The PDK used here is IHP SG13G2 with a modified .lib file: the timing, capacitance and power values were changed, while the .lef, .gds and wire RC files are unchanged. All results below are for the modified .lib, and differ from what the original PDK gives.

--- config.mk ---
export PLATFORM = ihp-sg13g2
export DESIGN_NAME = program_loader
export DESIGN_NICKNAME = d
export VERILOG_FILES = /design/src/rtl/loader_pkg.sv /design/src/rtl/word_assembler.sv /design/src/rtl/program_loader.sv
export SDC_FILE = /design/constraint.sdc
export NUM_CORES = 1
export LEC_CHECK = 0
export BUFFER_PORTS_ARGS = -buffer_cell sg13g2_buf_1
export CORE_UTILIZATION = 30
export CTS_CLUSTER_DIAMETER = 50
export DETAILED_ROUTE_END_ITERATION = 6
export GPL_ROUTABILITY_DRIVEN = 0
export HOLD_SLACK_MARGIN = 0.08
export LIB_FILES = /design/modified/sg13g2_stdcell_typ_1p20V_25C.lib
export PLACE_DENSITY_LB_ADDON = 0.3
export SYNTH_ARGS = -nofsm -noshare
export SYNTH_HDL_FRONTEND = slang
export SYNTH_SLANG_ARGS = --single-unit
--- constraint.sdc ---
create_clock -name clock -period 2.5 [get_ports clock]
set_clock_uncertainty 0.1 [all_clocks]
set_input_delay 0.375 -clock clock [delete_from_list [all_inputs] [get_ports clock]]
set_output_delay 0.375 -clock clock [all_outputs]
set_load 0.05 [all_outputs]
--- src/rtl/loader_pkg.sv ---
// Shared types and constants for the boot-time instruction loader.
package loader_pkg;

  localparam int unsigned LEN_WIDTH      = 16;
  localparam int unsigned BYTES_PER_WORD = 4;
  localparam int unsigned WORD_WIDTH     = 8 * BYTES_PER_WORD;
  localparam int unsigned BCNT_WIDTH     = $clog2(BYTES_PER_WORD);

  typedef enum logic [2:0] {
    IDLE  = 3'd0,
    LEN0  = 3'd1,
    LEN1  = 3'd2,
    DATA  = 3'd3,
    WRITE = 3'd4,
    CHECK = 3'd5,
    DONE  = 3'd6,
    ERROR = 3'd7
  } loader_state_t;

endpackage

--- src/rtl/word_assembler.sv ---
// Little-endian byte-to-word shifter; flags the accept that completes a word.
module word_assembler
  import loader_pkg::*;
(
  input  logic                  clock,
  input  logic                  reset_n,
  input  logic                  clear,
  input  logic                  accept,
  input  logic [7:0]            byte_in,
  output logic [WORD_WIDTH-1:0] word_c,
  output logic                  word_ready_c
);

  // Only the three earlier bytes need storing; the fourth arrives with word_c.
  logic [WORD_WIDTH-9:0] shift_q, shift_d;
  logic [BCNT_WIDTH-1:0] count_q, count_d;

  assign word_c       = {byte_in, shift_q};
  assign word_ready_c = accept && (count_q == BCNT_WIDTH'(BYTES_PER_WORD - 1));

  always_comb begin
    shift_d = shift_q;
    count_d = count_q;
    if (clear) begin
      shift_d = '0;
      count_d = '0;
    end else if (accept) begin
      shift_d = {byte_in, shift_q[WORD_WIDTH-9:8]};
      count_d = word_ready_c ? '0 : count_q + BCNT_WIDTH'(1);
    end
  end

  always_ff @(posedge clock or negedge reset_n) begin
    if (!reset_n) begin
      shift_q <= '0;
      count_q <= '0;
    end else begin
      shift_q <= shift_d;
      count_q <= count_d;
    end
  end

endmodule

--- src/rtl/program_loader.sv ---
// Boot loader: length header + little-endian words into instruction memory.
// Optional trailing XOR checksum byte when LOADER_CHECKSUM_EN is defined.
module program_loader
  import loader_pkg::*;
#(
  parameter logic [31:0] BASE_ADDR   = 32'h0,
  parameter int unsigned DEPTH_WORDS = 64
) (
  input  logic        clock,
  input  logic        reset_n,
  input  logic        start,
  input  logic        byte_valid,
  input  logic [7:0]  byte_data,
  output logic        byte_ready,
  output logic        mem_we,
  output logic [31:0] mem_addr,
  output logic [31:0] mem_wdata,
  output logic        core_reset,
  output logic        done,
  output logic        error,
  output logic [15:0] words_loaded
);

`ifdef LOADER_CHECKSUM_EN
  localparam loader_state_t END_STATE = CHECK;
`else
  localparam loader_state_t END_STATE = DONE;
`endif

  loader_state_t         state_q, state_d;
  logic [LEN_WIDTH-1:0]  len_q, len_d;
  logic [LEN_WIDTH-1:0]  words_loaded_q, words_loaded_d;
  logic [31:0]           mem_addr_q, mem_addr_d;
  logic [31:0]           mem_wdata_q, mem_wdata_d;
  logic                  byte_ready_q, byte_ready_d;
  logic                  mem_we_q, mem_we_d;
  logic                  core_reset_q, core_reset_d;
  logic                  done_q, done_d;
  logic                  error_q, error_d;
`ifdef LOADER_CHECKSUM_EN
  logic [7:0]            xor_q, xor_d;
`endif

  logic                  accept_c;
  logic                  clear_c;
  logic [LEN_WIDTH-1:0]  len_hdr_c;
  logic [WORD_WIDTH-1:0] word_c;
  logic                  word_ready_c;

  assign accept_c  = byte_valid && byte_ready_q;
  assign len_hdr_c = {byte_data, len_q[7:0]};

  word_assembler u_word_assembler (
    .clock        (clock),
    .reset_n      (reset_n),
    .clear        (clear_c),
    .accept       (accept_c && (state_q == DATA)),
    .byte_in      (byte_data),
    .word_c       (word_c),
    .word_ready_c (word_ready_c)
  );

  // Next-state and next-output logic.
  always_comb begin
    state_d        = state_q;
    len_d          = len_q;
    words_loaded_d = words_loaded_q;
    mem_addr_d     = mem_addr_q;
    mem_wdata_d    = mem_wdata_q;
    clear_c        = 1'b0;
`ifdef LOADER_CHECKSUM_EN
    xor_d          = xor_q;
`endif

    unique case (state_q)
      IDLE, DONE, ERROR: begin
        if (start) begin
          state_d        = LEN0;
          words_loaded_d = '0;
          clear_c        = 1'b1;
`ifdef LOADER_CHECKSUM_EN
          xor_d          = '0;
`endif
        end
      end
      LEN0: begin
        if (accept_c) begin
          len_d[7:0] = byte_data;
          state_d    = LEN1;
        end
      end
      LEN1: begin
        if (accept_c) begin
          len_d = len_hdr_c;
          if (len_hdr_c == '0) begin
            state_d = END_STATE;
          end else if (len_hdr_c > LEN_WIDTH'(DEPTH_WORDS)) begin
            state_d = ERROR;
          end else begin
            state_d = DATA;
          end
        end
      end
      DATA: begin
        if (accept_c) begin
`ifdef LOADER_CHECKSUM_EN
          xor_d = xor_q ^ byte_data;
`endif
          if (word_ready_c) begin
            state_d     = WRITE;
            mem_addr_d  = BASE_ADDR + (32'(words_loaded_q) << 2);
            mem_wdata_d = word_c;
          end
        end
      end
      WRITE: begin
        words_loaded_d = words_loaded_q + LEN_WIDTH'(1);
        state_d        = (words_loaded_d == len_q) ? END_STATE : DATA;
      end
      CHECK: begin
`ifdef LOADER_CHECKSUM_EN
        if (accept_c) begin
          state_d = (byte_data == xor_q) ? DONE : ERROR;
        end
`else
        state_d = ERROR;
`endif
      end
      default: state_d = IDLE;
    endcase

    byte_ready_d = (state_d == LEN0) || (state_d == LEN1) ||
                   (state_d == DATA) || (state_d == CHECK);
    mem_we_d     = (state_d == WRITE);
    core_reset_d = (state_d != DONE);
    done_d       = (state_d == DONE);
    error_d      = (state_d == ERROR);
  end

  always_ff @(posedge clock or negedge reset_n) begin
    if (!reset_n) begin
      state_q        <= IDLE;
      len_q          <= '0;
      words_loaded_q <= '0;
      mem_addr_q     <= BASE_ADDR;
      mem_wdata_q    <= '0;
      byte_ready_q   <= 1'b0;
      mem_we_q       <= 1'b0;
      core_reset_q   <= 1'b1;
      done_q         <= 1'b0;
      error_q        <= 1'b0;
`ifdef LOADER_CHECKSUM_EN
      xor_q          <= '0;
`endif
    end else begin
      state_q        <= state_d;
      len_q          <= len_d;
      words_loaded_q <= words_loaded_d;
      mem_addr_q     <= mem_addr_d;
      mem_wdata_q    <= mem_wdata_d;
      byte_ready_q   <= byte_ready_d;
      mem_we_q       <= mem_we_d;
      core_reset_q   <= core_reset_d;
      done_q         <= done_d;
      error_q        <= error_d;
`ifdef LOADER_CHECKSUM_EN
      xor_q          <= xor_d;
`endif
    end
  end

  assign byte_ready   = byte_ready_q;
  assign mem_we       = mem_we_q;
  assign mem_addr     = mem_addr_q;
  assign mem_wdata    = mem_wdata_q;
  assign core_reset   = core_reset_q;
  assign done         = done_q;
  assign error        = error_q;
  assign words_loaded = words_loaded_q;

endmodule

--- ihp-sg13g2_excerpts/config.mk ---
# From ihp-sg13g2/config.mk (excerpt)
# A value set with ?= is a default, which the design's own settings replace.
export DONT_USE_CELLS += \
sg13g2_lgcp_1 \
sg13g2_sighold \
sg13g2_slgcp_1 \
sg13g2_dfrbp_2
export IO_PLACER_V ?= Metal2
export IO_PLACER_H ?= Metal3
export MIN_ROUTING_LAYER    ?= Metal2
export MAX_ROUTING_LAYER    ?= Metal5
--- ihp-sg13g2_excerpts/tech.lef ---
# From ihp-sg13g2/lef/sg13g2_tech.lef (excerpt)
LAYER Metal2
  TYPE ROUTING ;
  DIRECTION VERTICAL ;
  PITCH 0.48 ;
  WIDTH 0.20 ;
END Metal2
LAYER Metal3
  TYPE ROUTING ;
  DIRECTION HORIZONTAL ;
  PITCH 0.42 ;
  WIDTH 0.20 ;
END Metal3
LAYER Metal4
  TYPE ROUTING ;
  DIRECTION VERTICAL ;
  PITCH 0.48 ;
  WIDTH 0.20 ;
END Metal4
LAYER Metal5
  TYPE ROUTING ;
  DIRECTION HORIZONTAL ;
  PITCH 0.42 ;
  WIDTH 0.20 ;
END Metal5
# From ihp-sg13g2/lef/sg13g2_stdcell.lef (excerpt)
SITE CoreSite
  CLASS CORE ;
  SIZE 0.48 BY 3.78 ;
END CoreSite
--- ihp-sg13g2_excerpts/setRC.tcl ---
# From ihp-sg13g2/setRC.tcl (excerpt)
# Resistance in kohm and capacitance in pF, per um of wire. Final timing uses extracted values instead.
set_layer_rc -layer Metal2 -resistance 2.53519E-03 -capacitance 1.69121E-04
set_layer_rc -layer Metal3 -resistance 1.54329E-03 -capacitance 1.82832E-04
set_layer_rc -layer Metal4 -resistance 6.31424E-04 -capacitance 1.66454E-04
set_layer_rc -layer Metal5 -resistance 6.84051E-04 -capacitance 8.57431E-05
set_wire_rc -signal -resistance 2.07259E-03 -capacitance 1.73072E-04
set_wire_rc -clock -resistance 2.48603E-03 -capacitance 1.44812E-04
--- ihp-sg13g2_excerpts/modified/cells.lib ---
/* modified .lib (not the original values) */
/* An excerpt, not the whole library; the values are the modified ones that the flow read. It holds,
   for a selection of cell families, the type with the most instances after synthesis (run 1). It
   also covers part of the worst setup path after synthesis (run 1). Some of that path's arcs have
   their delay table, with only the index points near the path's slews and loads. Where several
   tables fit an arc's edges, the slowest sets its delay; tables that set no delay on this path are
   left out. Further tables are examples, with their first few index points only. Other cells,
   attributes and tables are omitted. */
/* /design/modified/sg13g2_stdcell_typ_1p20V_25C.lib (modified) */
library (sg13g2_stdcell_typ_1p20V_25C) {
  delay_model : table_lookup;
  capacitive_load_unit (1,pf);
  leakage_power_unit : "1pW";
  time_unit : "1ns";
  voltage_unit : "1V";
  nom_voltage : 1.2;
  power_lut_template (POWER_7x7ds1) {
    variable_1 : input_transition_time;
    variable_2 : total_output_net_capacitance;
  }
  lu_table_template (TIMING_DELAY_7x7ds1) {
    variable_1 : input_net_transition;
    variable_2 : total_output_net_capacitance;
  }
  power_lut_template (passive_POWER_7x1ds1) {
    variable_1 : input_transition_time;
  }
  cell (sg13g2_a21oi_1) {
    area : 9.072;
    cell_leakage_power : 147.675;
    pin (Y) {
      direction : "output";
      function : "!((A1*A2)+B1)";
      max_capacitance : 0.3;
      timing () {
        related_pin : "A1";
        timing_sense : negative_unate;
        timing_type : combinational;
        cell_rise (TIMING_DELAY_7x7ds1) {
          index_1 ("0.0186, 0.0966, 0.174");
          index_2 ("0.001, 0.0234");
          values ( \
            "0.0417501, 0.159046", \
            "0.0646565, 0.187934", \
            "0.0771956, 0.212222" \
          );
        }
      }
    }
    pin (A1) {
      direction : "input";
      capacitance : 0.00412907;
      rise_capacitance : 0.00409071;
      fall_capacitance : 0.00416743;
    }
    pin (A2) {
      direction : "input";
      capacitance : 0.0041778;
      rise_capacitance : 0.00424127;
      fall_capacitance : 0.00411433;
    }
    pin (B1) {
      direction : "input";
      capacitance : 0.00394326;
      rise_capacitance : 0.00403986;
      fall_capacitance : 0.00384667;
    }
  }
  cell (sg13g2_and2_1) {
    area : 9.072;
    cell_leakage_power : 133.482;
    pin (X) {
      direction : "output";
      function : "(A*B)";
      max_capacitance : 0.3;
      timing () {
        related_pin : "A";
        timing_sense : positive_unate;
        timing_type : combinational;
        cell_rise (TIMING_DELAY_7x7ds1) {
          index_1 ("0.0186, 0.0966, 0.174");
          index_2 ("0.001, 0.0234");
          values ( \
            "0.0609937, 0.124275", \
            "0.0906082, 0.154785", \
            "0.110042, 0.174979" \
          );
        }
      }
    }
    pin (A) {
      direction : "input";
      capacitance : 0.00345788;
      rise_capacitance : 0.00346034;
      fall_capacitance : 0.00345541;
    }
    pin (B) {
      direction : "input";
      capacitance : 0.00344912;
      rise_capacitance : 0.00352172;
      fall_capacitance : 0.00337653;
    }
  }
  cell (sg13g2_buf_1) {
    area : 7.2576;
    cell_leakage_power : 113.627;
    pin (X) {
      direction : "output";
      function : "A";
      max_capacitance : 0.3;
    }
    pin (A) {
      direction : "input";
      capacitance : 0.00276134;
      rise_capacitance : 0.00279713;
      fall_capacitance : 0.00272554;
    }
  }
  cell (sg13g2_buf_16) {
    area : 45.36;
    pin (X) {
      direction : "output";
      function : "A";
      max_capacitance : 4.8;
      timing () {
        related_pin : "A";
        timing_sense : positive_unate;
        timing_type : combinational;
        cell_rise (TIMING_DELAY_7x7ds1) {
          index_1 ("0.3294, 0.6408");
          index_2 ("0.001, 0.3744, 0.624");
          values ( \
            "0.19038, 0.291364, 0.345206", \
            "0.250889, 0.364564, 0.417602" \
          );
        }
      }
    }
    pin (A) {
      direction : "input";
      capacitance : 0.0208009;
      rise_capacitance : 0.0211497;
      fall_capacitance : 0.0204521;
    }
  }
  cell (sg13g2_dfrbpq_1) {
    area : 48.9888;
    cell_leakage_power : 857.667;
    pin (Q) {
      direction : "output";
      function : "IQ";
      max_capacitance : 0.3;
      timing () {
        related_pin : "CLK";
        timing_sense : non_unate;
        timing_type : rising_edge;
        cell_rise (TIMING_DELAY_7x7ds1) {
          index_1 ("0.0186, 0.0966, 0.174");
          index_2 ("0.0648, 0.108");
          values ( \
            "0.40409, 0.547541", \
            "0.449575, 0.59312", \
            "0.480206, 0.623707" \
          );
        }
      }
    }
    pin (CLK) {
      direction : "input";
      capacitance : 0.00324053;
      rise_capacitance : 0.00347414;
      fall_capacitance : 0.00296797;
      internal_power () {
        rise_power (passive_POWER_7x1ds1) {
          index_1 ("0.0186, 0.0966, 0.174");
          values ( \
            "0.00618621, 0.00596988, 0.00598466" \
          );
        }
      }
    }
    pin (D) {
      direction : "input";
      capacitance : 0.00166096;
      rise_capacitance : 0.00164915;
      fall_capacitance : 0.00167277;
    }
    pin (RESET_B) {
      direction : "input";
      capacitance : 0.00595139;
      rise_capacitance : 0.00596301;
      fall_capacitance : 0.0059417;
    }
    ff (IQ,IQN) {
      clear : "RESET_B'";
      clocked_on : "CLK";
      next_state : "D";
    }
  }
  cell (sg13g2_inv_1) {
    area : 5.4432;
    cell_leakage_power : 71.8236;
    pin (Y) {
      direction : "output";
      function : "!(A)";
      max_capacitance : 0.3;
      timing () {
        related_pin : "A";
        timing_sense : negative_unate;
        timing_type : combinational;
        cell_rise (TIMING_DELAY_7x7ds1) {
          index_1 ("0.0186, 0.0966");
          index_2 ("0.001, 0.0234, 0.039");
          values ( \
            "0.0287906, 0.118856, 0.179392", \
            "0.0557668, 0.178331, 0.241279" \
          );
        }
      }
    }
    pin (A) {
      direction : "input";
      capacitance : 0.00381371;
      rise_capacitance : 0.00388254;
      fall_capacitance : 0.00374489;
    }
  }
  cell (sg13g2_mux2_1) {
    area : 18.144;
    cell_leakage_power : 241.412;
    pin (X) {
      direction : "output";
      function : "(!S*A0)+(S*A1)";
      max_capacitance : 0.3;
      timing () {
        related_pin : "S";
        timing_sense : negative_unate;
        timing_type : combinational;
        when : "(A0 * !A1)";
        cell_fall (TIMING_DELAY_7x7ds1) {
          index_1 ("0.0966, 0.174, 0.3294, 0.6408");
          index_2 ("0.001, 0.0234, 0.039");
          values ( \
            "0.192631, 0.266557, 0.307156", \
            "0.216458, 0.290251, 0.331017", \
            "0.250636, 0.324535, 0.365188", \
            "0.300627, 0.374553, 0.415313" \
          );
        }
      }
      internal_power () {
        related_pin : "S";
        rise_power (POWER_7x7ds1) {
          index_1 ("0.0186, 0.0966");
          index_2 ("0.001, 0.0234");
          values ( \
            "0.00753372, 0.00784962", \
            "0.00745791, 0.00775779" \
          );
        }
      }
    }
    pin (A0) {
      direction : "input";
      capacitance : 0.00392058;
      rise_capacitance : 0.00398044;
      fall_capacitance : 0.00386069;
    }
    pin (A1) {
      direction : "input";
      capacitance : 0.0040673;
      rise_capacitance : 0.00412693;
      fall_capacitance : 0.00400767;
    }
    pin (S) {
      direction : "input";
      capacitance : 0.00712094;
      rise_capacitance : 0.00718619;
      fall_capacitance : 0.00705568;
    }
  }
  cell (sg13g2_nand2_1) {
    area : 7.2576;
    cell_leakage_power : 85.3079;
    pin (Y) {
      direction : "output";
      function : "!(A*B)";
      max_capacitance : 0.3;
      internal_power () {
        related_pin : "B";
        rise_power (POWER_7x7ds1) {
          index_1 ("0.0186, 0.0966");
          index_2 ("0.001, 0.0234, 0.039");
          values ( \
            "0.00109335, 0.00117604, 0.00116221", \
            "0.00100784, 0.00109974, 0.00110265" \
          );
        }
      }
    }
    pin (A) {
      direction : "input";
      capacitance : 0.00352083;
      rise_capacitance : 0.00357172;
      fall_capacitance : 0.00346995;
    }
    pin (B) {
      direction : "input";
      capacitance : 0.00363331;
      rise_capacitance : 0.00377716;
      fall_capacitance : 0.00348944;
    }
  }
  cell (sg13g2_nand4_1) {
    area : 10.8864;
    pin (Y) {
      direction : "output";
      function : "!(A*B*C*D)";
      max_capacitance : 0.3;
      timing () {
        related_pin : "C";
        timing_sense : negative_unate;
        timing_type : combinational;
        cell_fall (TIMING_DELAY_7x7ds1) {
          index_1 ("0.0186, 0.0966, 0.174");
          index_2 ("0.001, 0.0234");
          values ( \
            "0.0894844, 0.290539", \
            "0.118469, 0.324425", \
            "0.138722, 0.353882" \
          );
        }
      }
    }
    pin (A) {
      direction : "input";
      capacitance : 0.00350266;
      rise_capacitance : 0.00354101;
      fall_capacitance : 0.00346429;
    }
    pin (B) {
      direction : "input";
      capacitance : 0.00367261;
      rise_capacitance : 0.00379052;
      fall_capacitance : 0.0035547;
    }
    pin (C) {
      direction : "input";
      capacitance : 0.00369547;
      rise_capacitance : 0.00382887;
      fall_capacitance : 0.00356206;
    }
    pin (D) {
      direction : "input";
      capacitance : 0.00365919;
      rise_capacitance : 0.00380795;
      fall_capacitance : 0.00351045;
    }
  }
  cell (sg13g2_nor2_1) {
    area : 7.2576;
    cell_leakage_power : 100.337;
    pin (Y) {
      direction : "output";
      function : "!(A+B)";
      max_capacitance : 0.3;
    }
    pin (A) {
      direction : "input";
      capacitance : 0.00349678;
      rise_capacitance : 0.00346401;
      fall_capacitance : 0.00352956;
    }
    pin (B) {
      direction : "input";
      capacitance : 0.00335692;
      rise_capacitance : 0.00344169;
      fall_capacitance : 0.00327214;
    }
  }
  cell (sg13g2_nor4_1) {
    area : 10.8864;
    pin (Y) {
      direction : "output";
      function : "!(A+B+C+D)";
      max_capacitance : 0.3;
      timing () {
        related_pin : "B";
        timing_sense : negative_unate;
        timing_type : combinational;
        cell_rise (TIMING_DELAY_7x7ds1) {
          index_1 ("0.174, 0.3294");
          index_2 ("0.001, 0.0234");
          values ( \
            "0.210857, 0.586653", \
            "0.243482, 0.641986" \
          );
        }
      }
    }
    pin (A) {
      direction : "input";
      capacitance : 0.00343476;
      rise_capacitance : 0.00339526;
      fall_capacitance : 0.00347425;
    }
    pin (B) {
      direction : "input";
      capacitance : 0.00345345;
      rise_capacitance : 0.00344295;
      fall_capacitance : 0.00346394;
    }
    pin (C) {
      direction : "input";
      capacitance : 0.00341818;
      rise_capacitance : 0.0034341;
      fall_capacitance : 0.00340225;
    }
    pin (D) {
      direction : "input";
      capacitance : 0.00325748;
      rise_capacitance : 0.00336313;
      fall_capacitance : 0.00315184;
    }
  }
  cell (sg13g2_o21ai_1) {
    area : 9.072;
    cell_leakage_power : 215.288;
    pin (Y) {
      direction : "output";
      function : "!((A1+A2)*B1)";
      max_capacitance : 0.3;
      timing () {
        related_pin : "A2";
        timing_sense : negative_unate;
        timing_type : combinational;
        cell_rise (TIMING_DELAY_7x7ds1) {
          index_1 ("0.174, 0.3294");
          index_2 ("0.001, 0.0234");
          values ( \
            "0.0933461, 0.246644", \
            "0.11896, 0.302283" \
          );
        }
      }
    }
    pin (A1) {
      direction : "input";
      capacitance : 0.00320297;
      rise_capacitance : 0.00329097;
      fall_capacitance : 0.00311497;
    }
    pin (A2) {
      direction : "input";
      capacitance : 0.00317357;
      rise_capacitance : 0.00335116;
      fall_capacitance : 0.00299598;
    }
    pin (B1) {
      direction : "input";
      capacitance : 0.00304915;
      rise_capacitance : 0.00313464;
      fall_capacitance : 0.00296366;
    }
  }
  cell (sg13g2_or3_1) {
    area : 12.7008;
    cell_leakage_power : 171.911;
    pin (X) {
      direction : "output";
      function : "(A+B+C)";
      max_capacitance : 0.3;
      timing () {
        related_pin : "A";
        timing_sense : positive_unate;
        timing_type : combinational;
        cell_rise (TIMING_DELAY_7x7ds1) {
          index_1 ("0.0186, 0.0966");
          index_2 ("0.001, 0.0234, 0.039");
          values ( \
            "0.0852144, 0.1745, 0.232197", \
            "0.139183, 0.22899, 0.286634" \
          );
        }
      }
    }
    pin (A) {
      direction : "input";
      capacitance : 0.00285365;
      rise_capacitance : 0.00286529;
      fall_capacitance : 0.00284203;
    }
    pin (B) {
      direction : "input";
      capacitance : 0.00278039;
      rise_capacitance : 0.00282082;
      fall_capacitance : 0.00273997;
    }
    pin (C) {
      direction : "input";
      capacitance : 0.00264339;
      rise_capacitance : 0.00274933;
      fall_capacitance : 0.00253746;
    }
  }
  cell (sg13g2_tielo) {
    area : 7.2576;
    cell_leakage_power : 87.929;
    pin (L_LO) {
      direction : "output";
      function : "0";
    }
  }
  cell (sg13g2_xnor2_1) {
    area : 14.5152;
    cell_leakage_power : 223.982;
    pin (Y) {
      direction : "output";
      function : "!(A^B)";
      max_capacitance : 0.3;
      timing () {
        related_pin : "A";
        timing_sense : non_unate;
        timing_type : combinational;
        cell_rise (TIMING_DELAY_7x7ds1) {
          index_1 ("0.0186, 0.0966");
          index_2 ("0.001, 0.0234, 0.039");
          values ( \
            "0.0467806, 0.160317, 0.237658", \
            "0.0704665, 0.187981, 0.265636" \
          );
        }
      }
    }
    pin (A) {
      direction : "input";
      capacitance : 0.00567801;
      rise_capacitance : 0.00571153;
      fall_capacitance : 0.00564449;
    }
    pin (B) {
      direction : "input";
      capacitance : 0.00513919;
      rise_capacitance : 0.00516071;
      fall_capacitance : 0.00511768;
    }
  }
}
(results with the modified .lib)
======== After elaboration in Yosys (flattened, before gate mapping) ========
Index checks and enable logic that the tools add are counted.
operators by class
  bitwise logic cells ..................... 1
  magnitude comparators ................... 1
  mux-type cells .......................... 20
  $mul .................................... 0
  shift operators ......................... 0
  reductions and logical operators ........ 15
  equal/unequal tests ..................... 18
  add/sub/neg operators ................... 2
  div/mod/pow operators ................... 0
operators with widths
  cell                                                  number
  two-way mux 24 bit                                    2
  case mux 16 bit (2 select lines)                      1
  == test 3 bit (second input constant)                 8
  two-way mux 3 bit                                     8
  case mux 3 bit (6 select lines)                       1
  adder 16 x 1 -> 16 bit (second input constant)        1
  == test 16 bit                                        1
  > comparator 16 x 7 -> 1 bit (second input constant)  1
  logical NOT 16 bit                                    1
  two-way mux 16 bit                                    1
  case mux 8 bit (2 select lines)                       1
  == test 3 x 2 -> 1 bit (second input constant)        4
  two-way mux 8 bit                                     1
  == test 3 x 1 -> 1 bit (second input constant)        2
  two-way mux 2 bit                                     3
  AND reduction 3 bit                                   2
  AND reduction 2 bit                                   2
  nonzero test 2 bit                                    2
  logical AND 1 bit                                     3
  logical NOT 3 bit                                     1
  logical OR 1 bit                                      3
  != test 3 bit (second input constant)                 1
  OR reduction 3 bit                                    1
  adder 2 x 1 -> 2 bit (second input constant)          1
  other kinds (4)                                       5
storage, ports and cells
  memories ................................ 0
  logic and storage cells ................. 70
  input port bits ......................... 12
  latch bits .............................. 0
  output and inout bits ................... 85
  bits in read-only memories .............. 0
  memory bits (writable) .................. 0
  register bits after elaboration ......... 114

======== Depth between registers and ports, before layout ========
Gate-level depths: netlist (run 1).
  depth after elaboration ................. 10
  mapped depth ............................ 8

======== Cells and area by module ========
A second synthesis (run 1) with hierarchy kept.
unflattened totals
  cells, all modules ...................... 511
  area total of the unflattened synthesis .. 10084.4 um^2
modules (own cells, without submodules)
  module          area each (um^2)  instances  cells each
  program_loader  7796.4            1          389
  word_assembler  2288.0            1          122

======== Worst setup path before layout (run 1) ========
Ideal clock, no wire load.
  kind .................................... reg2reg
  start point ............................. register words_loaded_q[5] (netlist: words_loaded[5])
  end point ............................... register state_q[2]
  path buffers ............................ 1
  cell stages (with the launch flop) ...... 8
  clock period less this slack ............ 2.190 ns
  setup slack ............................. 0.310 ns
  arrival time ............................ 1.931 ns
  cells stage by stage .................... dfrbpq_1 buf_16 nand4_1 nor4_1 mux2_1 nor2_1 nand4_1 o21ai_1
between the ends
  word-level cells in the longest chain between the ends .. 4
ends and longest elaborated chain
  element                          RTL line               text
  start: declaration               program_loader.sv:32   logic [LEN_WIDTH-1:0] words_loaded_q, words_loaded_d;
  start signal: assignment         program_loader.sv:158  words_loaded_q <= words_loaded_d;
  adder 16 x 1 -> 16 bit           program_loader.sv:117  words_loaded_d = words_loaded_q + LEN_WIDTH'(1);
  == test 16 bit                   program_loader.sv:118  state_d = (words_loaded_d == len_q) ? END_STATE : DATA;
  two-way mux 3 bit                program_loader.sv:118
  case mux 3 bit (6 select lines)  program_loader.sv:75   unique case (state_q)
  via state_d[2]                   program_loader.sv:30   loader_state_t state_q, state_d;
  end signal: assignment           program_loader.sv:156  state_q <= state_d;
  end: declaration                 program_loader.sv:30
The timed path passes the listed nets, and every way through them passes these cells.
A chain may end at the register's enable or synchronous reset.

======== Worst setup path after layout (run 1) ========
  start point ............................. register words_loaded_q[6] (netlist: words_loaded[6])
  end point ............................... register core_reset_q (netlist: core_reset)
between the ends
  word-level cells in the longest chain between the ends .. 5
ends and longest elaborated chain
  element                          RTL line               text
  adder 16 x 1 -> 16 bit           program_loader.sv:117
  == test 16 bit                   program_loader.sv:118
  two-way mux 3 bit                program_loader.sv:118
  case mux 3 bit (6 select lines)  program_loader.sv:75
  != test 3 bit                    program_loader.sv:135  core_reset_d = (state_d != DONE);
  end signal: assignment           program_loader.sv:163  core_reset_q <= core_reset_d;
  end: declaration                 program_loader.sv:37   logic core_reset_q, core_reset_d;
No other way between the ends.

======== Use of the excerpt's cells after synthesis (run 1) ========
instances and area
  library cell                   number  total area (um^2)
  dfrbpq_1                       114     5584.7
  mux2_1                         69      1251.9
  nand2_1                        68      493.5
  o21ai_1                        53      480.8
  buf_1                          35      254.0
  nor2_1                         19      137.9
  a21oi_1                        16      145.2
  xnor2_1                        15      217.7
  and2_1                         9       81.6
  nand4_1                        8       87.1
  nor4_1                         7       76.2
  inv_1                          7       38.1
  or3_1                          2       25.4
  buf_16                         1       45.4
  tielo                          1       7.3
  types not in the excerpt (19)  85      972.3
  total                          509     9899.2

======== Slew, load and delay along the worst setup path after synthesis (run 1) ========
Ideal clock, no wire load.
start of the path
  kind .................................... reg2reg
  clock arrival at the launching flip-flop .. 0.0000 ns
arc by arc
  library cell  arc     edge in and out  slew at the input (ns)  output load (pF)  cell delay (ns)
  dfrbpq_1      CLK->Q  rise->rise       0.0000                  0.0712            0.4143
  buf_16        A->X    rise->rise       0.3534                  0.0344            0.2042
  nand4_1       C->Y    rise->fall       0.0471                  0.0206            0.2779
  nor4_1        B->Y    fall->rise       0.3139                  0.0072            0.3497
  mux2_1        S->X    rise->fall       0.2784                  0.0035            0.2478
  nor2_1        A->Y    fall->rise       0.0425                  0.0073            0.1194
  nand4_1       C->Y    rise->fall       0.1135                  0.0112            0.2178
  o21ai_1       A2->Y   fall->rise       0.1887                  0.0016            0.1003
end of the path
  arrival time ............................ 1.9314 ns
  required time ........................... 2.2418 ns
  setup slack ............................. 0.3104 ns

(results with the modified .lib)
==> results.cfg, run 1 <==
[status]
status = complete, but fails checks
violations = fanout limit

[job]
maxCapViolations = 0

[setup_path]
startpoint_type = flop
max_stage_delay_ns = 0.41
cp.arrival_ns = 2.38
reg2reg_depth = 6
cp-end-kind = flop
slowest_stage = nand4_1
cp_cell_sequence = nand4_1 > nor4_1 > mux2_1 > nor2_1 > nand4_1 > a21oi_1
critical_path.top_delay_family = simple AND/OR/NAND/NOR gates
worstPathRequired_ns = 2.75
cpMostUsedCell = nand4_1
path_max_fanout = 6
path_class = flop to flop
cp_num_cells = 6
crit_buf_inv = 0

[placement]
io_buffer_count = 80
hpwl_um = 15300

[power]
p_leak_uw = 1.97
p_seq_share_pct = 37.3
combinationalPowerShare_pct = 28.7
intPower_uw = 3590
switching_power_uw = 2440
p_per_area_nw_per_um2 = 493
peakVddDrop_v = 0.00853
clkPwrFrac_pct = 33.9
p_sw_share_pct = 40.5

[cells_and_area]
diodes = 0
area_growth_pct = 23.5
fillers = 2016
final_util_pct = 38.0
drive_above_1_share_pct = 10.8
mostFrequentLayoutCell = buf_1
final_nets = 679
final_cell_mix = 142 x buf_1, 114 x dfrbpq_1, 69 x mux2_1

[clock_tree]
clock_path_buffers = 3
cts-resized-gates = 0
clock_sinks = 114
h-tree-depth = 5
clk_root_buffer_cell = buf_8
cts_buffers = 49
path_clk_slew_ns = 0.03
cts_tree = built
postCtsSetupRepairBufs = 0
clock_latency_ns = 0.51

[routing]
vias = 4081
drc = 0
first_pass_iters = 4
post_drt_wl_per_cell_um = 29.2
antenna_left = 0
metal2_length_um = 10600
drt_iter0_drc = 198
routed_wirelength_um = 19800
via_per_inst = 6.01
dr_wl_metal3_um = 9000
wl_metal4_um = 246

[floorplan]
dieHeight_um = 217
start_util_pct = 30.8
taps = 0
dieArea_sq_um = 46900
fp.dieW_um = 217
core.rowCount = 47
ios = 97
core_area_sq_um = 32100

[sta]
holdWs_ns = 0.0908
finalCritPeriodShare_pct = 85.0
rsz0062_at_grt = no
setup_viol = 0
drv_slew = 0
period_needed_ns = 2.13
drv_fanout = 1
hold_viol = 0
max_freq_mhz = 470
tns_ns = 0
worst_pin_slew_ns = 0.402
slew_headroom_pct = 84.0

[synthesis]
synth_cell_type_count = 34
ys_seq_area_share_pct = 56.4
syn_avg_cell_area_sq_um = 19.4
synth_area_sq_um = 9900
synth-seq-cells = 114
synthesis.yosys.warnings = 1
syn_inst = 509

[grt]
grt_pass1_vias = 4396
overflow = 0
grt_pass1_wl_um = 30800
grt_usage_pct = 5.68
antenna_found_initial = 0
grt_max_degree = 17

[hold_path]
holdPathStages = 3
hold_path.class = primary input to flop
power by group through the flow:
| stage | Clock [uW] | Sequential, uW | Combinational (uW) |
|---|---|---|---|
| final | 2040 | 2250 | 1730 |
| after global routing | 2170 | 2330 | 1890 |
| after CTS | 2070 | 2270 | 1760 |
| after detailed placement | 0 | 2280 | 1750 |
| after global placement | 0 | 2270 | 1730 |
| after floorplan | 0 | 2720 | 839 |
worst register-to-register path: stages, from the launching register on:
cell,delay (ns)
dfrbpq_1,0.29
nand4_1,0.41
nor4_1,0.39
mux2_1,0.26
nor2_1,0.14
nand4_1,0.26
a21oi_1,0.12
worst paths after layout:
check / from / slack [ns] / end
hold / removal: byte_data[0] / 0.09 / u_word_assembler.shift_q[16]$_DFFE_PN0P_
hold reg to reg: u_word_assembler.shift_q[0]$_DFFE_PN0P_ / 0.25 / u_word_assembler.shift_q[0]$_DFFE_PN0P_
setup reg to reg: words_loaded[6]$_DFFE_PN0P_ / 0.37 / core_reset$_DFF_PN1_
setup / recovery: words_loaded[6]$_DFFE_PN0P_ / 0.37 / core_reset$_DFF_PN1_
min in group asynchronous: reset_n / 0.34 / mem_addr[16]$_DFFE_PN0P_
max in group asynchronous: reset_n / 1.36 / byte_ready$_DFF_PN0_
logic make-up (layout without fill, tap and decap cells):
family                 count (synthesis)  in the layout  share of synthesized area [%]
buffers and inverters                 64            219                           5.74
AND/OR/NAND/NOR                      159            159                           14.2
AO/OA/AOI/OAI                         84             84                           8.21
XOR/XNOR                              17             17                           2.49
other                                  1             16                         0.0733
multiplexers                          70             70                           12.8
flip-flops                           114            114                           56.4
Yosys cell counts:
library cell,number,area [sq um]
dfrbpq_1,114,5580
mux2_1,69,1250
nand2_1,68,494
o21ai_1,53,481
buf_1,35,254
nor2_1,19,138
buf_2,17,154
a21oi_1,16,145
xnor2_1,15,218
nand3_1,11,99.8
and2_1,9,81.6
nand4_1,8,87.1
nor3_1,8,72.6
a21o_1,7,88.9
inv_1,7,38.1
nor4_1,7,76.2
nor2b_1,6,54.4
a22oi_1,5,54.2
and3_1,4,50.8
and4_1,4,58.1
a221oi_1,3,43.5
nand2b_1,3,27.2
nand3b_1,3,38.1
buf_4,2,29.0
buf_8,2,47.2
nor3_2,2,32.7
nor4_2,2,43.5
or2_1,2,18.1
or3_1,2,25.4
xor2_1,2,29.0
buf_16,1,45.4
mux2_2,1,20.0
nor2_2,1,10.9
tielo,1,7.26
registers in the layout, summed over array words and instances, names as in the netlist:
signal	cells
core_reset	1
byte_ready	1
done	1
u_word_assembler.count_q	2
mem_we	1
len_q	16
u_word_assembler.shift_q	24
error	1
state_q	3
mem_addr	16
words_loaded	16
mem_wdata	32
per-layer routing:
| metal | vias up | track usage, % | part of all wire (%) |
|---|---|---|---|
| Metal5 | - | 0 | 0.040 |
| Metal1 | 2161 | - | - |
| Metal4 | 2 | 0 | 1.2 |
| Metal3 | 52 | 9.24 | 45 |
| Metal2 | 1866 | 14.0 | 53 |
cell type report:
| cell class | count | area [sq um] | area share (%) |
|---|---|---|---|
| Multi-Input combinational cell | 330 | 3740 | 30.6 |
| Sequential cell | 114 | 5580 | 45.7 |
| Inverter | 7 | 38.1 | 0.312 |
| Tie cell | 16 | 116 | 0.950 |
| Clock buffer | 63 | 1630 | 13.3 |
| Timing Repair Buffer | 149 | 1120 | 9.13 |
repair_timing:
item	in CTS	in global routing
endpoints found under the hold margin	2	1
hold buffers	2	1
endpoints found under the setup margin	0	0
stage by stage:
step | total power [uW] | area, sq um | setup slack [ns] | cells
finish | 6030 | 12200 | 0.374 | 679
floorplan | 3550 | 10000 | 0.310 | 524
detailed placement | 4030 | 10500 | 0.346 | 613
global route | 6390 | 12200 | 0.193 | 679
CTS | 6090 | 12200 | 0.388 | 678
global placement | 3990 | 10500 | 0.418 | 613
No activity file was read; power rests on OpenSTA's default activity.
==> inputs of run 2 (changes only) <==
--- a/config.mk
+++ b/config.mk
@@ -6,6 +6,7 @@
 export NUM_CORES = 1
 export LEC_CHECK = 0
 export BUFFER_PORTS_ARGS = -buffer_cell sg13g2_buf_1
+export CORE_ASPECT_RATIO = 1.4
 export CORE_UTILIZATION = 30
 export CTS_CLUSTER_DIAMETER = 50
 export DETAILED_ROUTE_END_ITERATION = 6
(results with the modified .lib)
==> run 2 against run 1 <==
  * Largest cell class unchanged
  * Cell area is 0.40% higher
  * The flow still finishes with violations (fanout limit)
  * Final cell count is 1.3% higher
  * Die area is 0.38% higher
  * Power is 0.42% higher
  * Hold slack better by 0.071 ns
  * Non-clock buffer count is 9 higher
  * Critical path depth stayed put
  * Sequential share of layout area is 0.18 points lower
  * Clock power hardly changed
  * Core utilization is 0.16 points lower
  * Via count is 2.7% higher
  * Routed wire length is 0.38% higher
==> results.cfg, run 2 (synthesized netlist as in run 1, its figures left out) <==
[status]
status = complete, but fails checks
violations = fanout limit

[hold_path]
hold_path.class = primary input to flop

[floorplan]
ios = 97
core_area_sq_um = 32400
core.rowCount = 56
dieArea_sq_um = 47100
start_util_pct = 30.5
dieHeight_um = 250
fp.dieW_um = 189
taps = 0

[placement]
hpwl_um = 15300
io_buffer_count = 80
dp_cells = 624

[clock_tree]
cts_buffers = 49
postCtsSetupRepairBufs = 0
clk_root_buffer_cell = buf_8
cts_tree = built
h-tree-depth = 5
clock_sinks = 114
clock_latency_ns = 0.51
clock_path_buffers = 3
path_clk_slew_ns = 0.03

[grt]
grt_max_degree = 17
grt_pass1_wl_um = 31000
overflow = 0
grt_usage_pct = 5.80
antenna_found_initial = 0
grt_pass1_vias = 4453

[setup_path]
worstPathRequired_ns = 2.75
cp.arrival_ns = 2.36
path_max_fanout = 6
path_class = flop to flop
cp-end-kind = flop
reg2reg_slack_ns = 0.39
startpoint_type = flop

[sta]
max_freq_mhz = 475
drv_fanout = 1
tns_ns = 0
slew_headroom_pct = 74.2
hold_viol = 0
period_needed_ns = 2.11
drv_slew = 0
rsz0062_at_grt = no
finalCritPeriodShare_pct = 84.3
setup_viol = 0
worst_pin_slew_ns = 0.647

[routing]
routed_wirelength_um = 19900
metal2_length_um = 11200
first_pass_iters = 4
drc = 0
drt_iter0_drc = 163
antenna_left = 0
wl_metal4_um = 492
dr_wl_metal3_um = 8240
vias = 4191
post_drt_wl_per_cell_um = 28.9
via_per_inst = 6.09

[power]
peakVddDrop_v = 0.0185
p_per_area_nw_per_um2 = 493
p_leak_uw = 1.99

[cells_and_area]
final_util_pct = 37.9
diodes = 0
final_cell_mix = 152 x buf_1, 114 x dfrbpq_1, 69 x mux2_1
final_cells = 688
mostFrequentLayoutCell = buf_1
drive_above_1_share_pct = 10.8
fillers = 2025
final_nets = 688
largest_reg_flops = 32
area_growth_pct = 24.0

[job]
maxCapViolations = 0
==> run 2: cell types whose count changed in the layout (fill, tap and decap cells not counted), sizes merged <==
cell	before	now
buf	209	220
dlygate4sd3	3	1
==> run 2: final timing paths <==
| kind | start | endpoint | cells after the start |
|---|---|---|---|
| worst max-delay path | words_loaded[10]$_DFFE_PN0P_ | core_reset$_DFF_PN1_ | 6 |
| worst min-delay path | byte_valid | state_q[1]$_DFF_PN0_ | 3 |
| worst max register to register | words_loaded[10]$_DFFE_PN0P_ | core_reset$_DFF_PN1_ | 6 |
| worst min register to register | u_word_assembler.shift_q[6]$_DFFE_PN0P_ | u_word_assembler.shift_q[6]$_DFFE_PN0P_ | 2 |
| max in group asynchronous | reset_n | mem_wdata[29]$_DFFE_PN0P_ | 4 |
| min in group asynchronous | reset_n | u_word_assembler.shift_q[18]$_DFFE_PN0P_ | 2 |
==> run 2: critical path: stages, from the launching register on <==
cell and delay, ns:
dfrbpq_1 0.30, nand4_1 0.39, nor4_1 0.39, mux2_1 0.27, nor2_1 0.13, nand4_1 0.25, a21oi_1 0.12
==> run 2: final cells by class <==
type / count / area (sq um) / share of cell area (%)
clock buffer: 63 / 1630 / 13.3
sequential: 114 / 5580 / 45.5
inverter: 7 / 38.1 / 0.310
tie: 16 / 116 / 0.946
timing repair buffer: 158 / 1160 / 9.49
multi-input combinational: 330 / 3740 / 30.5
==> run 2: routing by layer <==
| layer | vias up | part of all wire [%] | GRT usage (%) |
|---|---|---|---|
| Metal5 | - | 0 | 0 |
| Metal4 | 0 | 2.5 | 0.0767 |
| Metal3 | 80 | 41 | 8.47 |
| Metal2 | 1929 | 56 | 15.5 |
| Metal1 | 2182 | - | - |
==> run 2: report_power, final <==
| part | switching [uW] | internal [uW] |
|---|---|---|
| sequential | 374 | 1890 |
| clock | 847 | 1210 |
| combinational | 1240 | 482 |
| total | 2460 | 3580 |
==> run 2: through the flow <==
stage / power (uW) / area (sq um) / hold slack (ns) / worst slack (ns)
after floorplan: 3550 / 10000 / 0.220 / 0.310
after global placement: 3990 / 10600 / 0.235 / 0.274
after detailed placement: 4030 / 10600 / 0.238 / 0.231
after CTS: 6120 / 12300 / 0.134 / 0.434
after global routing: 6390 / 12300 / 0.133 / 0.244
final: 6050 / 12300 / 0.162 / 0.393
==> run 2: timing repair <==
item	CTS	global route
hold endpoints to repair	1	0
hold buffers	1	0
endpoints found under the setup margin	0	0
gates resized for setup	0	0
==> inputs of run 3 (changes only) <==
==> constraint.sdc (replaced) <==
create_clock -name clock -period 2.1 [get_ports clock]
set_clock_uncertainty 0.1 [all_clocks]
set_input_delay 0.315 -clock clock [delete_from_list [all_inputs] [get_ports clock]]
set_output_delay 0.315 -clock clock [all_outputs]
set_load 0.05 [all_outputs]
(results with the modified .lib)
==> run 3 against run 2 <==
  * The run still ends with fanout limit unresolved
  * Non-clock buffer count is 15 higher
  * Register-to-register slack worse by 0.24 ns
  * Sequential power is 19% higher
  * Flip-flop and latch count stayed put
  * Global-route usage is 0.32 points higher
  * Via count is 1.3% higher
  * Power is 20% higher
  * First-iteration DRC count is 90% higher
  * Critical path type unchanged
  * Largest power group unchanged
==> results.cfg, run 3 (synthesized netlist as in run 1, its figures left out) <==
[placement]
hpwl_um = 15900
dp_cells = 635
io_buffer_count = 80

[routing]
drt_iter0_drc = 309
drc = 0
routed_wirelength_um = 20800
vias = 4244
antenna_left = 0
first_pass_iters = 4
via_per_inst = 6.04
post_drt_wl_per_cell_um = 29.6

[grt]
grt_usage_pct = 6.12
overflow = 0
grt_most_used_layer = Metal2
grt_pass1_wl_um = 32000
metal2_usage_pct = 17.3
grt_max_degree = 17
use_metal3_pct = 8.32
grt_pass1_vias = 4401
use_metal4_pct = 0
antenna_found_initial = 0

[clock_tree]
clock_latency_ns = 0.52
cts_buffers = 49
cts_tree = built
path_clk_slew_ns = 0.03
postCtsSetupRepairBufs = 0
clk_root_buffer_cell = buf_8
clock_sinks = 114
clock_path_buffers = 3
h-tree-depth = 5

[cells_and_area]
area_growth_pct = 26.0
multiInputGateArea_sq_um = 3760
final_cells = 703
drive_above_1_share_pct = 12.5
final_util_pct = 38.5
final_cell_mix = 153 x buf_1, 112 x dfrbpq_1, 69 x mux2_1
mostFrequentLayoutCell = buf_1
regArea_sq_um = 5590
diodes = 0
final_nets = 703
fillers = 2026
largest_reg_flops = 32

[sta]
drv_slew = 0
slew_headroom_pct = 85.1
holdWs_ns = 0.103
drv_fanout = 1
rsz0062_at_grt = no
period_needed_ns = 1.94
max_freq_mhz = 515
worst_pin_slew_ns = 0.375
setup_viol = 0
hold_viol = 0
finalCritPeriodShare_pct = 92.5

[setup_path]
path_class = flop to flop
path_max_fanout = 8
startpoint_type = flop
cp.arrival_ns = 2.19
worstPathRequired_ns = 2.35
cp-end-kind = flop

[status]
violations = fanout limit
status = complete, but fails checks

[power]
p_per_area_nw_per_um2 = 581
peakVddDrop_v = 0.00740
power_uw = 7240
p_leak_uw = 1.97

[floorplan]
dieArea_sq_um = 47100
start_util_pct = 30.5
fp.dieW_um = 189
core.rowCount = 56
dieHeight_um = 250
core_area_sq_um = 32400
taps = 0
ios = 97

[job]
maxCapViolations = 0

[hold_path]
hold_path.class = primary input to flop
[run 3: cell types whose count changed in the layout (fill, tap and decap cells not counted)]
cell           before  now
dlygate4sd3_1       1    5
buf_2              19   28
buf_1             152  153
dfrbpq_2            0    2
buf_4               0    1
nor4_1              7    5
nor4_2              2    4
dfrbpq_1          114  112
[run 3: layout make-up]
cell class / count / area share [%]
Clock buffer: 63 / 13.1
Inverter: 7 / 0.306
Multi-Input combinational cell: 330 / 30.2
Tie cell: 16 / 0.931
Sequential cell: 114 / 44.8
Timing Repair Buffer: 173 / 10.7
[run 3: worst paths after layout]
kind / start / end / slack (ns) / cells after the start
max in group asynchronous: reset_n / mem_addr[7]$_DFFE_PN0P_ / 1.13 / 3
min reg2reg: u_word_assembler.shift_q[4]$_DFFE_PN0P_ / u_word_assembler.shift_q[4]$_DFFE_PN0P_ / 0.25 / 2
min: byte_valid / state_q[1]$_DFF_PN0_ / 0.10 / 3
min in group asynchronous: reset_n / u_word_assembler.shift_q[4]$_DFFE_PN0P_ / 0.27 / 2
max: words_loaded[2]$_DFFE_PN0P_ / core_reset$_DFF_PN1_ / 0.16 / 7
max reg2reg: words_loaded[2]$_DFFE_PN0P_ / core_reset$_DFF_PN1_ / 0.16 / 7
[run 3: critical path: stages (launching register included)]
cell and delay (ns):
dfrbpq_1 0.22, buf_1 0.23, and4_1 0.26, a21oi_1 0.08
or3_1 0.23, nor4_2 0.24, nand4_1 0.29, a21oi_1 0.13
[run 3: power by group]
part / total [uW] / switching (uW) / internal [uW]
sequential: 2690 / 436 / 2260
combinational: 2090 / 1500 / 586
clock: 2460 / 1020 / 1440
total: 7240 / 2960 / 4280
[run 3: what timing repair did]
action / CTS / global route
setup endpoints to repair: 8 / 3
hold buffers: 2 / 3
pin swaps: 0 / 2
resized for setup: 1 / 1
cloned: 0 / 0
hold endpoints to repair: 2 / 3
[run 3: per-layer routing]
metal / vias to the layer above / wire, um
Metal3: 110 / 8150
Metal1: 2206 / -
Metal4: 0 / 803
Metal2: 1928 / 11800
Metal5: - / 0
[run 3: stage by stage]
step           area (sq um)  worst slack, ns  TNS [ns]
2_1_floorplan         10000           0.0346         0
3_3_place_gp          10700           0.0881         0
3_5_place_dp          10700           -0.200     -1.55
4_1_cts               12400           0.0840         0
5_1_grt               12500          0.00110         0
6_report              12500            0.158         0
